==> src/rtl/uart_transmitter.sv <==
// UART transmit path: frames a parallel word as start, data (LSB first), optional parity
// and stop bits, one serial bit per OVERSAMPLE cycles of the 16x baud clock.
//
// state    | meaning
// S_IDLE   | line high, waiting for Tx_start
// S_START  | start bit (line low)
// S_DATA   | data bits, index 0 first
// S_PARITY | parity bit (only reachable when PARITY_EN=1)
// S_STOP   | stop bit(s), Tx_done in the very last cycle
module uart_transmitter #(
  parameter int DATA_BITS  = 8,
  parameter int PARITY_EN  = 0,
  parameter int PARITY_ODD = 0,
  parameter int STOP_BITS  = 1,
  parameter int OVERSAMPLE = 16
) (
  input  logic                 Bclkx16_,
  input  logic                 reset,
  input  logic                 Tx_start,
  input  logic [DATA_BITS-1:0] data,
  output logic                 Tx,
  output logic                 Tx_busy,
  output logic                 Tx_done
);

  localparam int TW = (OVERSAMPLE > 1) ? $clog2(OVERSAMPLE) : 1;
  localparam logic [TW-1:0] TICK_LAST = TW'(OVERSAMPLE - 1);
  localparam logic [3:0]    DATA_LAST = 4'(DATA_BITS - 1);
  localparam logic [3:0]    STOP_LAST = 4'(STOP_BITS - 1);
  localparam logic          ODD       = (PARITY_ODD != 0);

  typedef enum logic [2:0] {S_IDLE, S_START, S_DATA, S_PARITY, S_STOP} state_t;

  state_t               state_q, state_d;
  logic [TW-1:0]        tick_q, tick_d;
  logic [3:0]           bit_q, bit_d;
  logic [DATA_BITS-1:0] shift_q, shift_d;
  logic                 parity_q, parity_d;
  logic                 tx_q, tx_d;
  logic                 busy_q, busy_d;
  logic                 done_q, done_d;
  logic                 bit_end;

  always_comb begin
    state_d  = state_q;
    tick_d   = tick_q;
    bit_d    = bit_q;
    shift_d  = shift_q;
    parity_d = parity_q;
    bit_end  = (tick_q == TICK_LAST);

    case (state_q)
      S_IDLE: begin
        if (Tx_start) begin
          state_d  = S_START;
          tick_d   = '0;
          bit_d    = '0;
          shift_d  = data;
          parity_d = (^data) ^ ODD;
        end
      end
      S_START: begin
        if (bit_end) state_d = S_DATA;
      end
      S_DATA: begin
        if (bit_end) begin
          if (bit_q == DATA_LAST) begin
            bit_d   = '0;
            state_d = (PARITY_EN != 0) ? S_PARITY : S_STOP;
          end else begin
            bit_d   = bit_q + 4'd1;
            shift_d = shift_q >> 1;
          end
        end
      end
      S_PARITY: begin
        if (bit_end) state_d = S_STOP;
      end
      S_STOP: begin
        if (bit_end) begin
          if (bit_q == STOP_LAST) begin
            bit_d   = '0;
            state_d = S_IDLE;
          end else begin
            bit_d = bit_q + 4'd1;
          end
        end
      end
      default: state_d = S_IDLE;
    endcase

    if (state_q != S_IDLE) begin
      if (bit_end) tick_d = '0;
      else         tick_d = tick_q + 1'b1;
    end

    // Outputs are decoded from the next state so that they come straight out of flops.
    busy_d = (state_d != S_IDLE);
    done_d = (state_d == S_STOP) && (tick_d == TICK_LAST) && (bit_d == STOP_LAST);
    case (state_d)
      S_START:  tx_d = 1'b0;
      S_DATA:   tx_d = shift_d[0];
      S_PARITY: tx_d = parity_d;
      default:  tx_d = 1'b1;
    endcase
  end

  always_ff @(posedge Bclkx16_) begin
    if (reset) begin
      state_q  <= S_IDLE;
      tick_q   <= '0;
      bit_q    <= '0;
      shift_q  <= '0;
      parity_q <= 1'b0;
      tx_q     <= 1'b1;
      busy_q   <= 1'b0;
      done_q   <= 1'b0;
    end else begin
      state_q  <= state_d;
      tick_q   <= tick_d;
      bit_q    <= bit_d;
      shift_q  <= shift_d;
      parity_q <= parity_d;
      tx_q     <= tx_d;
      busy_q   <= busy_d;
      done_q   <= done_d;
    end
  end

  assign Tx      = tx_q;
  assign Tx_busy = busy_q;
  assign Tx_done = done_q;

endmodule
==> config.mk <==
export PLATFORM = asap7
export DESIGN_NAME = uart_transmitter
export DESIGN_NICKNAME = d
export VERILOG_FILES = /design/src/rtl/uart_transmitter.sv
export SDC_FILE = /design/constraint.sdc
export NUM_CORES = 1
export LEC_CHECK = 0
export BUFFER_PORTS_ARGS = -buffer_cell BUFx2_ASAP7_75t_R
export CAP_MARGIN = 30
export CORE_MARGIN = 1.5
export CORE_UTILIZATION = 41
export CORNER = TC
export CTS_CLUSTER_SIZE = 30
export DETAILED_ROUTE_END_ITERATION = 10
export GPL_TIMING_DRIVEN = 0
export PLACE_DENSITY = 0.61
export SLEW_MARGIN = 5
export SYNTH_ARGS = -nofsm -noshare
export SYNTH_HDL_FRONTEND = slang
export SYNTH_SLANG_ARGS = --single-unit
==> constraint.sdc <==
# times in ps, capacitances in fF
create_clock -name Bclkx16_ -period 375 [get_ports Bclkx16_]
set_input_delay 56.25 -clock Bclkx16_ [delete_from_list [all_inputs] [get_ports Bclkx16_]]
set_output_delay 56.25 -clock Bclkx16_ [all_outputs]
set_load 1 [all_outputs]
==> results of run 1 <==
-- kinds of logic after synthesis --
kind of cell / after synthesis / synth area share [%]
and+or+nand+nor: 63 / 30.9
AOI/OAI and AO/OA: 38 / 22.8
DFF: 23 / 32.7
buffers and inverters: 23 / 6.54
xor gates and xnor gates: 9 / 7.04
-- layout make-up --
| cell class | instances | area [µm²] | area share, % |
|---|---|---|---|
| multi-input combinational | 110 | 12.5 | 53.2 |
| sequential | 23 | 6.71 | 28.6 |
| tap | 50 | 1.46 | 6.22 |
| timing repair buffer | 11 | 0.802 | 3.42 |
| buffer | 8 | 0.685 | 2.92 |
| clock buffer | 4 | 0.656 | 2.80 |
| inverter | 15 | 0.656 | 2.80 |
-- how the worst max path moves through the flow --
stage,from,to,slack (ps),cells past startpoint
4_1_cts,tick_q[2]$_SDFF_PP0_,Tx_done$_SDFF_PP0_,79,6
3_3_place_gp,tick_q[2]$_SDFF_PP0_,Tx_done$_SDFF_PP0_,79,6
3_5_place_dp,tick_q[2]$_SDFF_PP0_,Tx_done$_SDFF_PP0_,81,6
5_1_grt,tick_q[2]$_SDFF_PP0_,Tx_done$_SDFF_PP0_,70,6
6_report,tick_q[2]$_SDFF_PP0_,Tx_done$_SDFF_PP0_,76,6
2_1_floorplan,tick_q[2]$_SDFF_PP0_,Tx_done$_SDFF_PP0_,92,6
-- sequential cells by signal (all words and copies together), names as in the netlist --
name	cells
Tx_busy	1
Tx	1
Tx_done	1
tick_q	4
parity_q	1
shift_q	8
bit_q	4
state_q	3
-- power by group through the flow --
| stage | logic (mW) | registers [mW] | clock network [mW] |
|---|---|---|---|
| 2_1_floorplan | 0.0264 | 0.0813 | 0 |
| 4_1_cts | 0.0316 | 0.0783 | 0.0602 |
| 5_1_grt | 0.0330 | 0.0784 | 0.0625 |
| 3_3_place_gp | 0.0313 | 0.0815 | 0 |
| 3_5_place_dp | 0.0315 | 0.0816 | 0 |
| 6_report | 0.0313 | 0.0782 | 0.0589 |
-- metal layers --
layer / track usage (%) / up-vias
M7: 0 / -
M6: 0 / 0
M5: 2.00 / 0
M4: 1.37 / 10
M3: 8.30 / 38
M2: 9.70 / 724
M1: - / 559
-- worst max-delay path: cells and delay by family (launching register included) --
kind                   cells  cell delay (ps)
AND/OR/NAND/NOR            4              152
buffers and inverters      1               25
AO/OA/AOI/OAI              1               31
flip-flops                 1               80
-- layout by cell type (no fill, tap or decap), types with 2 or more instances in the layout --
cell | synthesis | final
DFFHQNx1 | 23 | 23
BUFx2 | 5 | 19
INVx1 | 15 | 15
OR3x1 | 14 | 14
NAND2x1 | 14 | 14
AOI21x1 | 12 | 12
NOR2x1 | 11 | 11
OA21x2 | 11 | 11
AND2x2 | 9 | 9
XNOR2x2 | 8 | 8
AO32x1 | 5 | 5
AND3x1 | 4 | 4
OR2x2 | 3 | 3
OAI21x1 | 3 | 3
BUFx3 | 2 | 2
AO21x1 | 2 | 2
AND5x1 | 2 | 2
NOR3x1 | 2 | 2
==> results.py, run 1 <==
metrics = {
    "layout": {
        "postLayoutCellArea_um2": 23.4,
        "final_cells": 221,
        "diodes": 0,
        "fill_cells": 240,
        "fin_nets": 183,
        "layout-drive-gt1-share_pct": 36.3,
        "areaGrowthSynthToFinish_pct": 14.2,
        "final_util_pct": 49.4,
    },
    "power": {
        "power.share.combinational_pct": 18.6,
        "p_seq_share_pct": 46.4,
        "power.share.clock_pct": 35.0,
        "swShare_pct": 24.7,
        "cellPowerDensity_nw_per_um2": 7190,
        "irDropWorstVdd_mv": 1.83,
        "p_total_mw": 0.168,
        "internal_power_mw": 0.127,
        "p_sw_mw": 0.0416,
        "leakagePower_nw": 19.7,
    },
    "synthesis": {
        "yosysWarnings": 1,
        "synth_nets": 167,
        "yosysSeqAreaShare_pct": 32.7,
        "synth_top_area_share_pct": 32.7,
        "ys_types": 29,
        "syn_area_um2": 20.5,
        "syn-instance-count": 156,
        "ys_ff_latch": 23,
        "async_flop_share_pct": 0,
        "synthTopCellsByArea": "DFFHQNx1 33%, AOI21x1 6.8%, XNOR2x2 6.3%",
        "synth_commonest_cells": "23 x DFFHQNx1, 15 x INVx1, 14 x NAND2x1, 14 x OR3x1, 12 x AOI21x1",
        "syn_avg_cell_area_um2": 0.132,
        "ys.flop_type": "DFFHQNx1",
        "yosysMostFrequentCell": "DFFHQNx1",
        "synth_area_leader_cell": "DFFHQNx1",
    },
    "detailed_routing": {
        "drc": 0,
        "drt_wl_total_um": 338,
        "wl_per_cell_um": 1.53,
        "dr_total_vias": 1331,
        "avgViaCountPerCell": 6.02,
        "drtIter0Drc": 20,
        "highest_layer": "M5",
        "first_pass_iters": 2,
        "wl_m3_um": 160,
        "drt-m2-wl_um": 146,
        "ant_nets": 0,
        "wl_m4_um": 17,
    },
    "placement": {
        "dp.cells": 217,
        "pre_cts_ws_ps": 80.9,
        "gp_congestion": 0.486,
        "hpwl_um": 260,
        "dpl_cell_area_um2": 22.8,
        "numPortBuffers": 11,
    },
    "timing": {
        "hold_violations": 0,
        "setup_tns_ps": 0,
        "fmax_mhz": 3350,
        "finalMaxSlewViolations": 0,
        "fin_hold_ws_ps": 17.0,
        "fin_crit_sh_pct": 79.7,
        "slew_headroom_pct": 80.0,
        "worstMarginPinSlew_ps": 64.0,
        "fin_crit_ps": 299,
        "rsz0062_at_grt": "no",
        "setup_ws_ps": 76.3,
        "finClkSkew_ps": 4.90,
        "setup-violations-final": 0,
    },
    "cts": {
        "cts_resized": 0,
        "cts_root_buf": "BUFx2",
        "cts_tree": "built",
        "cts_setup_buffers": 0,
        "clk_pin_slew_worst_paths_ps": 42,
        "clockBufferDepth": 2,
        "cts_buffers": 3,
        "cts_hold_buf": 0,
        "clock_latency_ps": 51,
        "clock-sinks": 23,
        "htree_levels": 1,
    },
    "outcome": {
        "outcome": "finished clean",
    },
    "critical_path": {
        "cp-start-kind": "register",
        "cp_data_required_time_ps": 417,
        "rrSetupSlack_ps": 76,
        "ff2ff_path_depth": 6,
        "critPathArrivalTime_ps": 340,
        "crit_chain": "OR4x1, BUFx6f, NOR3x2, AO22x1, AND5x1, AND5x2",
        "slowest_delay_ps": 80,
        "crit_slowest_cell": "DFFHQNx1",
        "r2r_start": "tick_q[2]$_SDFF_PP0_",
        "r2r_end": "Tx_done$_SDFF_PP0_",
        "path_max_fanout": 10,
        "criticalPathCategory": "register to register",
        "endpoint_kind": "register",
    },
    "floorplanning": {
        "row_count": 25,
        "io_pins": 14,
        "die_width_um": 10.1,
        "start_util_pct": 43.3,
        "die-area_um2": 101,
        "coreArea_um2": 47.4,
        "die_h_um": 10.1,
    },
    "min_path": {
        "min_to": "tick_q[0]$_SDFF_PP0_",
        "hold_start": "reset",
        "holdCritPathClass": "primary input to register",
        "hold_depth": 2,
    },
    "run": {
        "maxCapViolCount": 0,
    },
    "global_route": {
        "grt_pass1_wl_um": 570,
        "grt_pass1_vias": 1282,
        "grt_max_degree": 15,
        "grt_usage_pct": 4.39,
        "grt-ovfl-total": 0,
    },
}
(Power assumes the default switching activity.)
==> inputs of run 2 (changes only) <==
Settings changed: ABC_AREA set to 1, PLACE_DENSITY 0.61 to 0.63.
Clock period 375 ps to 270 ps, I/O delays scaled along.
==> run 2 against run 1 <==
Fmax is 13% higher. Register-to-register slack worse by 70 ps. Clock skew is 0.82 ps higher. Clock power is 1% higher. Worst hold slack worse by 12 ps. Area after synthesis is 6.5% higher. Via count is 7.3% higher. Final area is 9.6% higher. Die area is 4.5% higher. Core utilization is 1.1 points higher. Wire length is 8.9% higher. Highest routed layer unchanged.
==> results.py, run 2 <==
metrics = {
    "cts": {
        "cts_buffers": 3,
        "htree_levels": 1,
        "cts_tree": "built",
        "clk_pin_slew_worst_paths_ps": 44,
        "cts_root_buf": "BUFx2",
        "clock-sinks": 23,
        "clock_latency_ps": 51,
        "clockBufferDepth": 2,
    },
    "layout": {
        "mostFrequentLayoutCells": "27 x INVx1, 22 x DFFHQNx1, 19 x NOR2x1",
        "mostFrequentLayoutCell": "INVx1",
        "fill_cells": 273,
        "diodes": 0,
        "largest_reg_flops": 8,
        "fin_nets": 213,
        "layout-drive-gt1-share_pct": 40.8,
        "top_regs": "shift_q x8, bit_q x4, tick_q x4",
        "areaGrowthSynthToFinish_pct": 17.6,
        "final_cells": 253,
        "largest_register": "shift_q",
    },
    "detailed_routing": {
        "wl_per_cell_um": 1.45,
        "drtIter0Drc": 35,
        "drc": 0,
        "ant_nets": 0,
        "dr_total_vias": 1428,
        "avgViaCountPerCell": 5.64,
        "drt_wl_total_um": 368,
        "first_pass_iters": 2,
    },
    "timing": {
        "hold_violations": 0,
        "setup-violations-final": 0,
        "fmax_mhz": 3800,
        "finClkSkew_ps": 5.72,
        "slew_headroom_pct": 82.7,
        "rsz0062_at_grt": "yes",
        "fin_crit_sh_pct": 97.6,
        "worstMarginPinSlew_ps": 55.4,
        "finalMaxSlewViolations": 0,
        "fin_crit_ps": 263,
        "setup_tns_ps": 0,
    },
    "floorplanning": {
        "die_width_um": 10.3,
        "die-area_um2": 106,
        "io_pins": 14,
        "start_util_pct": 43.0,
        "coreArea_um2": 50.8,
        "row_count": 26,
        "die_h_um": 10.3,
    },
    "critical_path": {
        "crit_slowest_cell": "DFFHQNx1",
        "r2r_end": "Tx$_SDFF_PP1_",
        "criticalPathCategory": "register to register",
        "ff2ff_path_depth": 9,
        "crit_chain": "INVx1, NAND2x1, OAI21x1, NOR2x2, NOR2x2, INVx2, OAI21x1, NOR2x1, OAI21x1",
        "path_max_fanout": 8,
        "cp-start-kind": "register",
        "slowest_delay_ps": 73,
        "crit_top_cell": "OAI21x1",
        "critPathArrivalTime_ps": 305,
        "rrSetupSlack_ps": 7,
        "r2r_start": "bit_q[1]$_SDFF_PP0_",
        "cp_data_required_time_ps": 312,
        "endpoint_kind": "register",
    },
    "power": {
        "cellPowerDensity_nw_per_um2": 8790,
        "irDropWorstVdd_mv": 2.25,
        "leakagePower_nw": 23.3,
        "p_total_mw": 0.226,
    },
    "synthesis": {
        "ys.flop_type": "DFFHQNx1",
        "synthTopCellsByArea": "DFFHQNx1 31%, NOR2x1 8.0%, AND2x2 7.2%",
        "synth_area_leader_cell": "DFFHQNx1",
        "yosysWarnings": 1,
        "syn_area_um2": 21.8,
        "async_flop_share_pct": 0,
        "syn_avg_cell_area_um2": 0.124,
        "ys_types": 27,
        "synth_top_area_share_pct": 30.7,
        "ys_ff_latch": 23,
        "yosysSeqAreaShare_pct": 30.7,
        "syn-instance-count": 176,
        "synth_commonest_cells": "28 x INVx1, 23 x DFFHQNx1, 20 x NOR2x1, 18 x AND2x2, 13 x OAI21x1",
        "synth_nets": 187,
        "yosysMostFrequentCell": "INVx1",
    },
    "min_path": {
        "min_to": "bit_q[2]$_SDFF_PP0_",
        "holdCritPathClass": "primary input to register",
        "hold_start": "reset",
        "hold_depth": 2,
    },
    "run": {
        "maxCapViolCount": 0,
    },
    "global_route": {
        "gr-max-usage-layer": "M3",
        "grt_util_m2_pct": 8.79,
        "grt_usage_pct": 4.39,
        "use_m3_pct": 9.48,
        "grt-ovfl-total": 0,
        "use_m4_pct": 1.34,
        "grt_pass1_vias": 1397,
        "grt_max_degree": 14,
        "grt_pass1_wl_um": 624,
    },
    "placement": {
        "hpwl_um": 288,
        "dp.cells": 239,
        "gp_congestion": 0.512,
        "numPortBuffers": 11,
    },
    "outcome": {
        "outcome": "finished clean",
    },
}
run 2: timing repair:
action                                  CTS  global route
hold buffers                              0             0
endpoints found under the setup margin   10            10
cloned                                    0             0
pin swaps                                 3             8
resized for setup                         0             4
setup buffers                             6             4
endpoints found under the hold margin     0             0
run 2: metal layers:
metal  wire length [µm]  share of wire (%)
M7                    0                  0
M6                    0                  0
M5                   12                3.3
M4                   18                4.9
M3                  196                 53
M2                  141                 38
run 2: kinds of logic after synthesis:
| kind of cell | Yosys count | synth area share [%] |
|---|---|---|
| compound gates | 35 | 18.3 |
| simple gates | 71 | 34.6 |
| xor+xnor | 10 | 7.34 |
| buf+inv | 37 | 9.08 |
| flops | 23 | 30.7 |
run 2: report_power, final:
part / total, mW / internal [mW] / leakage [nW] / switching [mW]
Combinational: 0.0564 / 0.0269 / 17.7 / 0.0295
Clock: 0.0595 / 0.0270 / 0.512 / 0.0325
Sequential: 0.110 / 0.108 / 5.16 / 0.00220
Total: 0.226 / 0.162 / 23.3 / 0.0642
run 2: worst max-delay path by stage:
stage | start | to | cells after the start | slack, ps
floorplan | tick_q[0]$_SDFF_PP0_ | Tx$_SDFF_PP1_ | 10 | -3
finish | bit_q[1]$_SDFF_PP0_ | Tx$_SDFF_PP1_ | 9 | 7
CTS | state_q[1]$_SDFF_PP0_ | Tx$_SDFF_PP1_ | 10 | -4
global route | tick_q[2]$_SDFF_PP0_ | Tx$_SDFF_PP1_ | 10 | -3
global placement | tick_q[0]$_SDFF_PP0_ | Tx$_SDFF_PP1_ | 10 | -22
detailed placement | tick_q[0]$_SDFF_PP0_ | Tx$_SDFF_PP1_ | 10 | -26
run 2: final cells by class:
class | count | area, µm² | area share [%]
inverters | 32 | 1.49 | 5.79
multi-input cells | 116 | 13.2 | 51.5
plain buffers | 5 | 0.510 | 1.99
flip-flops and latches | 23 | 6.72 | 26.2
well taps | 52 | 1.52 | 5.91
repair buffers | 21 | 1.79 | 6.98
clock buffers | 4 | 0.423 | 1.65
run 2: worst max-delay path: cells and delay by family (launching register included):
kind                   cells  cell delay [ps]
AO/OA/AOI/OAI              3               56
flip-flops                 1               73
AND/OR/NAND/NOR            4               90
buffers and inverters      2               32
run 2: per-stage QoR:
step / utilization [%] / hold WS [ps] / instance area (µm²) / setup slack, ps
global route: 50.5 / 4.92 / 25.7 / -3.43
CTS: 49.7 / 4.52 / 25.2 / -3.91
detailed placement: 47.6 / 64.6 / 24.2 / -26.1
floorplan: - / 47.1 / 21.8 / -3.28
finish: 50.5 / 5.08 / 25.7 / 6.58
global placement: 47.6 / 64.7 / 24.2 / -21.5
